<file path="src/rtl/eth_preamble_ifg_tx.sv">
// Ethernet transmit framer: wraps a payload byte stream with preamble and SFD,
// zero-pads short frames, flags underruns with tx_er and enforces a minimum
// inter-packet gap before the next frame may start.
module eth_preamble_ifg_tx #(
    parameter int PREAMBLE_LEN = 7,
    parameter int IFG_LEN      = 12,
    parameter int MIN_PAYLOAD  = 60
) (
    input  logic       aclk,
    input  logic       aresetn,
    input  logic [7:0] s_axis_tdata,
    input  logic       s_axis_tvalid,
    input  logic       s_axis_tlast,
    output logic       s_axis_tready,
    output logic [7:0] txd,
    output logic       tx_en,
    output logic       tx_er,
    output logic       busy,
    output logic       frame_done,
    output logic       underrun
);

    localparam logic [2:0] S_IDLE     = 3'd0;
    localparam logic [2:0] S_PREAMBLE = 3'd1;
    localparam logic [2:0] S_SFD      = 3'd2;
    localparam logic [2:0] S_PAYLOAD  = 3'd3;
    localparam logic [2:0] S_PAD      = 3'd4;
    localparam logic [2:0] S_DRAIN    = 3'd5;
    localparam logic [2:0] S_IFG      = 3'd6;

    localparam logic [3:0]  PRE_LAST  = 4'(PREAMBLE_LEN - 1);
    localparam logic [7:0]  IFG_LAST  = 8'(IFG_LEN - 1);
    localparam logic [10:0] MIN_BYTES = 11'(MIN_PAYLOAD);

    logic [2:0]  state;
    logic [3:0]  pre_cnt;
    logic [10:0] byte_cnt;
    logic [10:0] byte_next;
    logic [7:0]  ifg_cnt;
    logic        aborted;
    logic        accept;

    // Payload is only taken while streaming or while flushing an aborted frame
    assign s_axis_tready = (state == S_PAYLOAD) || (state == S_DRAIN);
    assign busy          = (state != S_IDLE);
    assign accept        = s_axis_tvalid & s_axis_tready;

    // Payload/pad byte count including the current byte, saturating at 2047
    always_comb begin
        byte_next = (byte_cnt == 11'h7FF) ? byte_cnt : byte_cnt + 11'd1;
    end

    // Framing state machine; every output byte is registered, idle bytes are zero
    always_ff @(posedge aclk) begin
        if (!aresetn) begin
            state      <= S_IDLE;
            pre_cnt    <= 4'd0;
            byte_cnt   <= 11'd0;
            ifg_cnt    <= 8'd0;
            aborted    <= 1'b0;
            txd        <= 8'h00;
            tx_en      <= 1'b0;
            tx_er      <= 1'b0;
            frame_done <= 1'b0;
            underrun   <= 1'b0;
        end else begin
            txd        <= 8'h00;
            tx_en      <= 1'b0;
            tx_er      <= 1'b0;
            frame_done <= 1'b0;
            underrun   <= 1'b0;
            case (state)
                S_IDLE: begin
                    if (s_axis_tvalid) begin
                        state   <= S_PREAMBLE;
                        pre_cnt <= 4'd0;
                        aborted <= 1'b0;
                    end
                end
                S_PREAMBLE: begin
                    txd   <= 8'h55;
                    tx_en <= 1'b1;
                    if (pre_cnt == PRE_LAST) begin
                        pre_cnt <= 4'd0;
                        state   <= S_SFD;
                    end else begin
                        pre_cnt <= pre_cnt + 4'd1;
                    end
                end
                S_SFD: begin
                    txd      <= 8'hD5;
                    tx_en    <= 1'b1;
                    byte_cnt <= 11'd0;
                    state    <= S_PAYLOAD;
                end
                S_PAYLOAD: begin
                    tx_en <= 1'b1;
                    if (s_axis_tvalid) begin
                        txd      <= s_axis_tdata;
                        byte_cnt <= byte_next;
                        if (s_axis_tlast) begin
                            ifg_cnt <= 8'd0;
                            state   <= (byte_next >= MIN_BYTES) ? S_IFG : S_PAD;
                        end
                    end else begin
                        tx_er    <= 1'b1;
                        underrun <= 1'b1;
                        aborted  <= 1'b1;
                        state    <= S_DRAIN;
                    end
                end
                S_PAD: begin
                    tx_en    <= 1'b1;
                    byte_cnt <= byte_next;
                    if (byte_next >= MIN_BYTES) begin
                        ifg_cnt <= 8'd0;
                        state   <= S_IFG;
                    end
                end
                S_DRAIN: begin
                    if (accept && s_axis_tlast) begin
                        ifg_cnt <= 8'd0;
                        state   <= S_IFG;
                    end
                end
                S_IFG: begin
                    if ((ifg_cnt == 8'd0) && !aborted) begin
                        frame_done <= 1'b1;
                    end
                    if (ifg_cnt == IFG_LAST) begin
                        ifg_cnt <= 8'd0;
                        if (s_axis_tvalid) begin
                            state   <= S_PREAMBLE;
                            pre_cnt <= 4'd0;
                            aborted <= 1'b0;
                        end else begin
                            state <= S_IDLE;
                        end
                    end else begin
                        ifg_cnt <= ifg_cnt + 8'd1;
                    end
                end
                default: begin
                    state <= S_IDLE;
                end
            endcase
        end
    end

endmodule

</file>
<file path="config.mk">
export PLATFORM = ihp-sg13g2
export DESIGN_NAME = eth_preamble_ifg_tx
export DESIGN_NICKNAME = d
export VERILOG_FILES = /design/src/rtl/eth_preamble_ifg_tx.sv
export SDC_FILE = /design/constraint.sdc
export NUM_CORES = 1
export LEC_CHECK = 0
export ABC_AREA = 0
export BUFFER_PORTS_ARGS = -buffer_cell sg13g2_buf_2
export CAP_MARGIN = 15
export CORE_MARGIN = 17
export CORE_UTILIZATION = 45
export CTS_BUF_LIST = sg13g2_buf_8
export DETAILED_ROUTE_END_ITERATION = 10
export GPL_ROUTABILITY_DRIVEN = 0
export PLACE_DENSITY = 0.65
export SLEW_MARGIN = 20
export SYNTH_ARGS = -nofsm -noshare
export SYNTH_HDL_FRONTEND = slang
export SYNTH_SLANG_ARGS = --single-unit
</file>
<file path="constraint.sdc">
create_clock -name aclk -period 2.2 [get_ports aclk]
set_clock_uncertainty 0.05 [all_clocks]
set_input_delay 0.22 -clock aclk [delete_from_list [all_inputs] [get_ports aclk]]
set_output_delay 0.22 -clock aclk [all_outputs]
set_load 0.005 [all_outputs]
</file>
==> results by group, run 1 <==
GRT
  – Number of global-route vias before repair: 1950
  – First-pass GRT wire length: 11390 um
  – Overall Global Routing Usage: 6.291%
  – Largest net degree at the start of global routing: 9
  – Initial antenna violation count: 0
  – GRT overflow: 0

Clock tree
  – Cts hold-fix bufs: 0
  – Clk Latency, worst-skew pair: 0.17 ns
  – Post_cts resized: 0
  – Clock buffer depth: 2
  – Number of setup buffers added after CTS: 0
  – H-tree depth: 3
  – TritonCTS buffer count: 9
  – Root Driver: buf_8
  – Clock edge transition at the registers on the reported setup and hold paths: 0.03 ns
  – TritonCTS clock tree: built
  – Clk sink count: 38

Worst setup path
  – Critical-path top delay cell: nand4_1
  – Critical Path End Type: register
  – Crit-path cells: nand4_1, nor4_2, and4_1, buf_1, a21oi_1, o21ai_1
  – Data arrival, critical path: 1.46 ns
  – Critical path peak fanout: 8
  – CP max stage delay: 0.27 ns
  – CP Class: register to register
  – Worst Setup Start Kind: register
  – Critical path required time: 2.19 ns

Yosys
  – Number of synthesized register bits: 38
  – Distinct cell type count after synthesis: 28
  – Area share of the largest cell type after synthesis: 47.39%
  – Synthesized instance count: 270
  – Synthesized area: 3928 um2
  – Register area share after synthesis: 47.39%
  – Most numerous cell in the Yosys netlist: dfrbpq_1
  – Synth area leader: dfrbpq_1
  – Synth Flop Type: dfrbpq_1
  – Main area contributors after synthesis: dfrbpq_1 47%, o21ai_1 8.3%, a21oi_1 6.7%, nor2_1 4.4%, nand2_1 3.3%
  – Yosys warns: 1
  – Synthesized area per cell: 14.55 um2
  – Top cells by count, synth: 38 x dfrbpq_1, 36 x o21ai_1, 29 x a21oi_1, 24 x nor2_1, 21 x inv_1

Routing
  – ANT nets after route: 0
  – Starting DRC count in detailed routing: 124
  – Routed WL: 7038 um
  – WL per Instance: 20.58 um
  – 1st-pass router iterations: 4
  – DR vias: 1957
  – DRC violations left: 0
  – Avg Vias per Cell: 5.722

Cells and area
  – Post-layout net count: 354
  – N_diodes: 0
  – Share of cells above drive strength 1: 10.23%
  – Area growth, synth to finish: 17.51%

STA
  – Total negative slack: 0 ns
  – Final Hold Violating Endpoints: 0
  – RSZ-0062 raised after global routing: false
  – Setup violators final: 0
  – Slew HR: 89.33%
  – Worst Tran Pin Value: 0.2676 ns
  – Achievable frequency: 682.4 MHz
  – Worst setup margin: 0.7347 ns
  – Tcrit/Tclk final: 66.61%
  – Slew Limit Fails: 0
  – Min cycle time layout: 1.465 ns
  – Max-fanout violation count: 0

Die
  – Die Y: 127.4 um
  – Overall die width: 127.4 um
  – N_taps: 0
  – Row cnt: 24
  – Die area: 16240 um2
  – Initial Utilization: 46.50%
  – Ports: 26
  – CORE AREA: 8448 um2

Pwr
  – Leakage: 254.9 nW
  – Power Density: 326.7 nW/um2
  – Worst VDD drop: 2631 uV

Placement
  – IO Port Bufs: 25
  – Dpl hpwl: 5331 um
  – Pre-CTS WS: 0.7439 ns

Outcome
  – Status: finished clean

Hold path
  – Worst Hold Class: input pin to register

Job
  – Number of max-cap violations: 0
sequential cells by signal, indices dropped and copies added (netlist names):
register	cells
aborted	1
byte_cnt	11
frame_done	1
ifg_cnt	8
pre_cnt	4
state	3
tx_en	1
txd	8
underrun	1
final cells by class:
class / instances / area (um2)
clock buffers: 9 / 212.3
clock inverters: 2 / 10.89
fillers: 490 / 3832
inverters: 21 / 114.3
multi-input cells: 193 / 1798
flip-flops and latches: 38 / 1862
tie cells: 38 / 275.8
repair buffers: 41 / 342.9
logic make-up (layout without fill, tap and decap cells):
kind of cell / count (synthesis) / count (layout) / share of synthesized area, %
and+or+nand+nor: 119 / 119 / 27.71
DFF: 38 / 38 / 47.39
AOI/OAI and AO/OA: 72 / 72 / 17.32
xor gates and xnor gates: 2 / 2 / 0.7390
other: 1 / 38 / 0.1848
buffers and inverters: 38 / 73 / 6.651
power by group:
part / internal, mW / switching, mW
Combinational: 0.0259 / 0.0448
Clock: 0.302 / 0.182
Sequential: 0.948 / 0.00491
layout by cell type (no fill, tap or decap), types with 3 or more instances in the layout:
master,n
a21oi_1,29
a221oi_1,3
and2_1,12
and3_1,4
buf_1,16
buf_2,25
buf_8,9
dfrbpq_1,38
inv_1,23
nand2_1,18
nand2b_1,5
nand3_1,12
nand3b_1,5
nand4_1,4
nor2_1,24
nor2b_1,6
nor3_1,14
nor4_1,6
o21ai_1,36
or2_1,4
tiehi,38
worst paths after layout:
kind                 endpoint            start  cells after the start  slack (ns)
setup / recovery  byte_cnt[6]      byte_cnt[2]                      6        0.73
hold / removal         txd[3]  s_axis_tdata[3]                      2        0.15
setup reg to reg  byte_cnt[6]      byte_cnt[2]                      6        0.73
hold reg to reg    frame_done          aborted                      1        0.23
layer usage:
layer	track usage, %	wire length (um)	up-vias
Metal1	-	-	1062
Metal2	15.93	3645	871
Metal3	9.924	3289	24
Metal4	0	104	0
Metal5	0	0	-
critical path: cells and delay by family, from the launching register on:
kind | cells | cell delay (ns)
AOI/OAI and AO/OA | 2 | 0.16
buffers and inverters | 1 | 0.18
DFF | 1 | 0.22
and+or+nand+nor | 3 | 0.72
per-stage QoR:
| stage | power (mW) | cells | cell area [um2] | util [%] | hold WS, ns |
|---|---|---|---|---|---|
| after floorplan | 1.005 | 307 | 4197 | - | 0.1877 |
| after global placement | 1.031 | 331 | 4393 | 52.00 | 0.2198 |
| after detailed placement | 1.030 | 331 | 4393 | 52.00 | 0.2272 |
| after CTS | 1.519 | 342 | 4616 | 54.64 | 0.1480 |
| after global routing | 1.557 | 342 | 4616 | 54.64 | 0.1425 |
| final | 1.508 | 342 | 4616 | 54.64 | 0.1534 |
Note: power is estimated with default switching activity, not from simulation.
==> inputs of run 2 (changes only) <==
--- a/config.mk
+++ b/config.mk
@@ -13,7 +13,7 @@
 export CTS_BUF_LIST = sg13g2_buf_8
 export DETAILED_ROUTE_END_ITERATION = 10
 export GPL_ROUTABILITY_DRIVEN = 0
-export PLACE_DENSITY = 0.65
+export PLACE_DENSITY = 0.68
 export SLEW_MARGIN = 20
 export SYNTH_ARGS = -nofsm -noshare
 export SYNTH_HDL_FRONTEND = slang
==> constraint.sdc (replaced) <==
create_clock -name aclk -period 1.2 [get_ports aclk]
set_clock_uncertainty 0.05 [all_clocks]
set_input_delay 0.12 -clock aclk [delete_from_list [all_inputs] [get_ports aclk]]
set_output_delay 0.12 -clock aclk [all_outputs]
set_load 0.005 [all_outputs]
==> run 2 against run 1 <==
Compared with the run above:
- the flow now finishes with violations (negative setup slack)
- utilization increased by 5.3 points
- flip-flop and latch count is the same
- register-to-register slack worse by 0.76 ns
- sequential share of layout area decreased by 3.4 points
==> results by group, run 2 (same netlist as run 1, synthesis figures left out) <==
Placement
  – IO Port Bufs: 25 (unchanged)
  – Dpl hpwl: 5887 um (was 5331 um)
  – Post-DP Area: 4658 um2 (was 4393 um2)

STA
  – Final Hold Violating Endpoints: 0 (unchanged)
  – Tcrit/Tclk final: 102.2% (was 66.61%)
  – Worst setup margin: -0.02609 ns (was 0.7347 ns)
  – Final hold slack: 0.05144 ns (was 0.1534 ns)
  – Max-fanout violation count: 0 (unchanged)
  – Worst Tran Pin Value: 0.2453 ns (was 0.2676 ns)
  – Achievable frequency: 815.6 MHz (was 682.4 MHz)
  – Min cycle time layout: 1.226 ns (was 1.465 ns)
  – RSZ-0062 raised after global routing: true (was false)
  – Slew HR: 90.22% (was 89.33%)
  – Setup violators final: 7 (was 0)
  – Total negative slack: -0.1062 ns (was 0 ns)
  – Slew Limit Fails: 0 (unchanged)

Cells and area
  – Area growth, synth to finish: 28.87% (was 17.51%)
  – Top reg by flops: byte_cnt (unchanged)
  – Post-layout net count: 398 (was 354)
  – N_diodes: 0 (unchanged)
  – Most common cell after layout, fill and taps aside: buf_1
  – Most frequent cells in the layout: 47 x buf_1, 38 x tiehi, 36 x o21ai_1, 33 x dfrbpq_1, 33 x buf_2 (was 38 x dfrbpq_1, 38 x tiehi, 36 x o21ai_1, 29 x a21oi_1, 25 x buf_2)
  – Max reg flops: 11 (unchanged)
  – Share of cells above drive strength 1: 16.06% (was 10.23%)
  – Final instance area: 5062 um2 (was 4616 um2)
  – Largest regs: byte_cnt x11, ifg_cnt x8, txd x8 (unchanged)

GRT
  – Grt Metal3 use: 12.09% (was 9.924%)
  – Largest net degree at the start of global routing: 9 (unchanged)
  – Number of global-route vias before repair: 2257 (was 1950)
  – First-pass GRT wire length: 12670 um (was 11390 um)
  – GRT Metal4 Usage: 0% (unchanged)
  – Gr busiest metal: Metal2 (unchanged)
  – GRT overflow: 0 (unchanged)
  – Initial antenna violation count: 0 (unchanged)
  – Metal2 Usage GRT: 15.99% (was 15.93%)
  – Overall Global Routing Usage: 6.922% (was 6.291%)

Clock tree
  – Clk sink count: 38 (unchanged)
  – Root Driver: buf_8 (unchanged)
  – Clk Latency, worst-skew pair: 0.17 ns (about the same)
  – Clock buffer depth: 2 (unchanged)
  – Clock edge transition at the registers on the reported setup and hold paths: 0.03 ns (about the same)
  – TritonCTS buffer count: 9 (unchanged)
  – TritonCTS clock tree: built (unchanged)
  – Cts hold-fix bufs: 0 (unchanged)
  – H-tree depth: 3 (unchanged)

Die
  – Die area: 16240 um2 (unchanged)
  – Overall die width: 127.4 um (unchanged)
  – CORE AREA: 8448 um2 (unchanged)
  – Ports: 26 (unchanged)
  – N_taps: 0 (unchanged)
  – Die Y: 127.4 um (unchanged)
  – Row cnt: 24 (unchanged)
  – Initial Utilization: 46.50% (unchanged)

Hold path
  – Hold path startpoint: s_axis_tdata[3] (unchanged)
  – Worst Hold Class: input pin to register (unchanged)
  – Hold path depth: 2 (unchanged)
  – Hold Crit Endpoint: txd[3] (unchanged)

Pwr
  – Leakage: 229.4 nW (was 254.9 nW)
  – Worst VDD drop: 5471 uV (was 2631 uV)
  – Power Density: 552.4 nW/um2 (was 326.7 nW/um2)
  – Total design power: 2.796 mW (was 1.508 mW)

Routing
  – DRC violations left: 0 (unchanged)
  – Starting DRC count in detailed routing: 127 (was 124)
  – Metal4 Wirelength: 268 um (was 104 um)
  – Wl on Metal2: 4006 um (was 3645 um)
  – Routed WL: 7981 um (was 7038 um)
  – Metal3 WL: 3702 um (was 3289 um)
  – DR vias: 2169 (was 1957)
  – ANT nets after route: 0 (unchanged)
  – Avg Vias per Cell: 5.619 (was 5.722)
  – WL per Instance: 20.68 um (was 20.58 um)
  – 1st-pass router iterations: 4 (unchanged)

Worst setup path
  – Data arrival, critical path: 1.21 ns (was 1.46 ns)
  – R2R depth: 8 (was 6)
  – Critical Path End Type: register (unchanged)
  – Worst R2R End: byte_cnt[2] (was byte_cnt[6])
  – CP Class: register to register (unchanged)
  – Critical path required time: 1.19 ns (was 2.19 ns)
  – Critical path peak fanout: 8 (unchanged)
  – Setup slack, reg-to-reg: -0.03 ns (was 0.73 ns)
  – RR Startpoint: byte_cnt[2] (unchanged)
  – Worst Setup Start Kind: register (unchanged)

Outcome
  – Status: complete, but fails checks (was finished clean)
  – Failing checks: negative setup slack

Job
  – Number of max-cap violations: 0 (unchanged)
[run 2: cell count changes in the layout (fill, tap and decap cells not counted), moves of 2 or more]
cell | previous run | this run
nor4_2 | 1 | 3
nor3_2 | 0 | 3
dfrbpq_2 | 0 | 5
nor2_2 | 0 | 2
dfrbpq_1 | 38 | 33
buf_1 | 16 | 47
nor2_1 | 24 | 22
nor4_1 | 6 | 4
buf_2 | 25 | 33
buf_4 | 0 | 4
nor3_1 | 14 | 11
[run 2: where the power goes]
| group | switching [mW] | internal (mW) | total, mW |
|---|---|---|---|
| clock network | 0.339 | 0.555 | 0.894 |
| registers | 0.00796 | 1.74 | 1.75 |
| logic | 0.0940 | 0.0601 | 0.154 |
[run 2: worst max-delay path by stage]
stage | slack (ns) | cells past startpoint | startpoint | end
floorplan | 0.02 | 6 | byte_cnt[2] | byte_cnt[8]
global placement | -0.02 | 5 | ifg_cnt[2] | pre_cnt[2]
detailed placement | -0.04 | 5 | ifg_cnt[2] | pre_cnt[1]
CTS | -0.0007 | 5 | ifg_cnt[2] | pre_cnt[1]
global route | -0.13 | 8 | byte_cnt[3] | byte_cnt[6]
finish | -0.03 | 8 | byte_cnt[2] | byte_cnt[2]
[run 2: through the flow]
step | utilization (%) | instances | worst slack [ns]
final | 59.92 | 386 | -0.02609
after global routing | 59.92 | 386 | -0.1320
after CTS | 58.35 | 377 | -0.0007280
after detailed placement | 55.13 | 363 | -0.03659
after global placement | 55.13 | 363 | -0.02372
after floorplan | - | 307 | 0.02270
[run 2: layout make-up]
cell class,count,area (um2)
Clock buffer,9,212.3
Clock inverter,2,10.89
Sequential cell,38,1871
Inverter,21,114.3
Fill cell,483,3386
Timing Repair Buffer,85,722.1
Multi-Input combinational cell,193,1856
Tie cell,38,275.8
[run 2: worst max-delay path: stages, from the launching register on]
cell      delay [ns]
dfrbpq_1        0.18
nand4_1         0.11
buf_2           0.11
nor4_2          0.11
buf_1           0.11
and4_1          0.18
buf_8           0.10
a21oi_1         0.04
o21ai_1         0.09
[run 2: repair_timing]
action | in CTS | in global routing
setup buffers | 3 | 9
pin swaps | 7 | 12
resized for setup | 3 | 20
endpoints found under the setup margin | 6 | 27
[run 2: metal layers]
| metal | up-vias | share of wire [%] |
|---|---|---|
| Metal5 | - | 0.038 |
| Metal4 | 2 | 3.4 |
| Metal3 | 58 | 46 |
| Metal2 | 953 | 50 |
| Metal1 | 1156 | - |
==> inputs of run 3 (changes only) <==
--- a/config.mk
+++ b/config.mk
@@ -8,6 +8,7 @@
 export ABC_AREA = 0
 export BUFFER_PORTS_ARGS = -buffer_cell sg13g2_buf_2
 export CAP_MARGIN = 15
+export CORE_ASPECT_RATIO = 1.1
 export CORE_MARGIN = 17
 export CORE_UTILIZATION = 45
 export CTS_BUF_LIST = sg13g2_buf_8
==> run 3 against run 2 <==
Compared with the run above:
- the run now ends clean
- critical path depth fell by 2
- first-iteration DRC count fell by 7.9%
- via count fell by 4.1%
- die area barely moved
- global-route usage fell by 0.71 points
- total power fell by 0.38%
- sequential power barely moved
- critical endpoint is now pre_cnt[2]
- utilization fell by 0.79 points
- sequential share of layout area rose by 0.74 points
- final area fell by 2.0%
==> results by group, run 3 (same netlist as run 1, synthesis figures left out) <==
Outcome
  – Status: finished clean (was complete, but fails checks)

GRT
  – Overall Global Routing Usage: 6.213% (was 6.922%)
  – Largest net degree at the start of global routing: 9 (unchanged)
  – Initial antenna violation count: 0 (unchanged)
  – Number of global-route vias before repair: 2057 (was 2257)
  – GRT overflow: 0 (unchanged)
  – First-pass GRT wire length: 11420 um (was 12670 um)

Pwr
  – Power Density: 561.4 nW/um2 (was 552.4 nW/um2)
  – Leakage: 232.9 nW (was 229.4 nW)
  – Sw Pwr: 430.4 uW (was 440.6 uW)
  – Sw frac: 15.45% (was 15.76%)
  – Reg power frac: 62.8% (was 62.5%)
  – Clock power frac: 31.9% (was 32.0%)
  – Worst VDD drop: 4423 uV (was 5471 uV)
  – Combinational share of power: 5.3% (was 5.5%)
  – Int Pwr: 2.355 mW (about the same)

Worst setup path
  – Buf/Inv on CP: 1 (was 3)
  – Critical Path End Type: register (unchanged)
  – Critical-path top delay cell: or4_1 (was dfrbpq_1)
  – Setup slack, reg-to-reg: 0.06 ns (was -0.03 ns)
  – RR Startpoint: ifg_cnt[2] (was byte_cnt[2])
  – CP max stage delay: 0.23 ns (was 0.18 ns)
  – Worst R2R End: pre_cnt[2] (was byte_cnt[2])
  – Data arrival, critical path: 1.14 ns (was 1.21 ns)
  – CP Class: register to register (unchanged)
  – CP delay by family, top: simple AND/OR/NAND/NOR gates (unchanged)
  – Crit-path cells: or4_1, or4_1, o21ai_1, buf_2, and3_1, nor3_1 (was nand4_1, buf_2, nor4_2, buf_1, and4_1, buf_8, a21oi_1, o21ai_1)
  – Critical path peak fanout: 4 (was 8)
  – R2R depth: 6 (was 8)
  – Cell repeated most along the worst path: or4_1
  – Critical path required time: 1.20 ns (was 1.19 ns)
  – Worst Setup Start Kind: register (unchanged)

Routing
  – DR vias: 2079 (was 2169)
  – Wl on Metal2: 3701 um (was 4006 um)
  – ANT nets after route: 0 (unchanged)
  – DRC violations left: 0 (unchanged)
  – Avg Vias per Cell: 5.529 (was 5.619)
  – Metal4 Wirelength: 231 um (was 268 um)
  – 1st-pass router iterations: 4 (unchanged)
  – WL per Instance: 19.58 um (was 20.68 um)
  – Metal3 WL: 3428 um (was 3702 um)
  – Starting DRC count in detailed routing: 117 (was 127)
  – Routed WL: 7361 um (was 7981 um)

Die
  – CORE AREA: 8392 um2 (was 8448 um2)
  – Ports: 26 (unchanged)
  – Initial Utilization: 46.81% (was 46.50%)
  – Overall die width: 123.1 um (was 127.4 um)
  – N_taps: 0 (unchanged)
  – Row cnt: 25 (was 24)
  – Die area: 16250 um2 (was 16240 um2)
  – Die Y: 132.0 um (was 127.4 um)

Placement
  – Dpl hpwl: 5497 um (was 5887 um)
  – IO Port Bufs: 25 (unchanged)
  – Post-DP Area: 4589 um2 (was 4658 um2)

Clock tree
  – TritonCTS clock tree: built (unchanged)
  – Clk Latency, worst-skew pair: 0.17 ns (about the same)
  – H-tree depth: 3 (unchanged)
  – Cts hold-fix bufs: 0 (unchanged)
  – Clk sink count: 38 (unchanged)
  – Root Driver: buf_8 (unchanged)
  – Clock edge transition at the registers on the reported setup and hold paths: 0.03 ns (about the same)
  – Clock buffer depth: 2 (unchanged)
  – TritonCTS buffer count: 9 (unchanged)

Cells and area
  – N_diodes: 0 (unchanged)
  – Final instance area: 4962 um2 (was 5062 um2)
  – Max reg flops: 11 (unchanged)
  – Most common cell after layout, fill and taps aside: buf_1 (unchanged)
  – Share of cells above drive strength 1: 15.16% (was 16.06%)
  – Largest regs: byte_cnt x11, ifg_cnt x8, txd x8 (unchanged)
  – Most frequent cells in the layout: 39 x buf_1, 38 x tiehi, 36 x o21ai_1, 33 x dfrbpq_1, 32 x buf_2 (was 47 x buf_1, 38 x tiehi, 36 x o21ai_1, 33 x dfrbpq_1, 33 x buf_2)
  – Area growth, synth to finish: 26.33% (was 28.87%)
  – Top reg by flops: byte_cnt (unchanged)
  – Post-layout net count: 388 (was 398)

STA
  – Achievable frequency: 879.0 MHz (was 815.6 MHz)
  – Setup violators final: 0 (was 7)
  – Slew HR: 91.85% (was 90.22%)
  – Slew Limit Fails: 0 (unchanged)
  – Worst Tran Pin Value: 0.2043 ns (was 0.2453 ns)
  – Max-fanout violation count: 0 (unchanged)
  – Min cycle time layout: 1.138 ns (was 1.226 ns)
  – Final Hold Violating Endpoints: 0 (unchanged)
  – Tcrit/Tclk final: 94.81% (was 102.2%)
  – Final hold slack: 0.05106 ns (was 0.05144 ns)

Job
  – Number of max-cap violations: 0 (unchanged)

Hold path
  – Hold path startpoint: s_axis_tdata[1] (was s_axis_tdata[3])
  – Worst Hold Class: input pin to register (unchanged)
  – Hold path depth: 2 (unchanged)
  – Hold Crit Endpoint: txd[1] (was txd[3])
[run 3: cell count changes in the layout (fill, tap and decap cells not counted), sizes merged]
cell,previous run,this run
buf,94,84
[run 3: power by group through the flow]
stage / registers (mW) / logic (mW) / clock network, mW
global placement: 1.76 / 0.136 / 0
detailed placement: 1.76 / 0.136 / 0
global route: 1.75 / 0.166 / 0.955
floorplan: 1.76 / 0.0842 / 0
finish: 1.75 / 0.148 / 0.888
CTS: 1.75 / 0.137 / 0.911
[run 3: layout make-up]
cell class / count / area [um2]
Clock buffer: 9 / 212.3
Timing Repair Buffer: 75 / 649.6
Clock inverter: 2 / 10.89
Sequential cell: 38 / 1871
Multi-Input combinational cell: 193 / 1829
Tie cell: 38 / 275.8
Fill cell: 487 / 3429
Inverter: 21 / 114.3
[run 3: worst register-to-register path, delay by kind of cell, from the launching register on]
| kind | cells | stage delay, ns |
|---|---|---|
| buf+inv | 1 | 0.11 |
| simple gates | 4 | 0.58 |
| flops | 1 | 0.17 |
| compound gates | 1 | 0.10 |
[run 3: what timing repair did]
| action | CTS | global route |
|---|---|---|
| endpoints found under the setup margin | 3 | 21 |
| setup buffers | 0 | 11 |
| gates resized for setup | 2 | 14 |
| pin swaps | 0 | 9 |
| endpoints found under the hold margin | 0 | 0 |
[run 3: routing by layer]
layer | track usage [%] | vias up | share of wire [%]
Metal5 | 0 | - | 0
Metal4 | 0 | 0 | 3.1
Metal1 | - | 1140 | -
Metal3 | 10.66 | 43 | 47
Metal2 | 14.71 | 896 | 50
[run 3: metrics by stage]
| stage | TNS (ns) | setup WS (ns) | util, % | total power [mW] | instances |
|---|---|---|---|---|---|
| CTS | 0 | 0.002396 | 57.41 | 2.796 | 365 |
| floorplan | 0 | 0.02270 | - | 1.842 | 307 |
| global placement | -0.007959 | -0.007040 | 54.68 | 1.898 | 354 |
| global route | -0.01139 | -0.006543 | 59.14 | 2.871 | 376 |
| finish | 0 | 0.06233 | 59.14 | 2.786 | 376 |
| detailed placement | -0.01247 | -0.01247 | 54.68 | 1.898 | 354 |
[run 3: how the worst max path moves through the flow]
stage | start | to | slack [ns] | depth (start not counted)
2_1_floorplan | byte_cnt[2] | byte_cnt[8] | 0.02 | 6
3_3_place_gp | ifg_cnt[2] | pre_cnt[2] | -0.007 | 5
3_5_place_dp | byte_cnt[3] | ifg_cnt[2] | -0.01 | 6
4_1_cts | ifg_cnt[2] | pre_cnt[1] | 0.002 | 5
5_1_grt | ifg_cnt[2] | aborted | -0.007 | 6
6_report | ifg_cnt[2] | pre_cnt[2] | 0.06 | 6
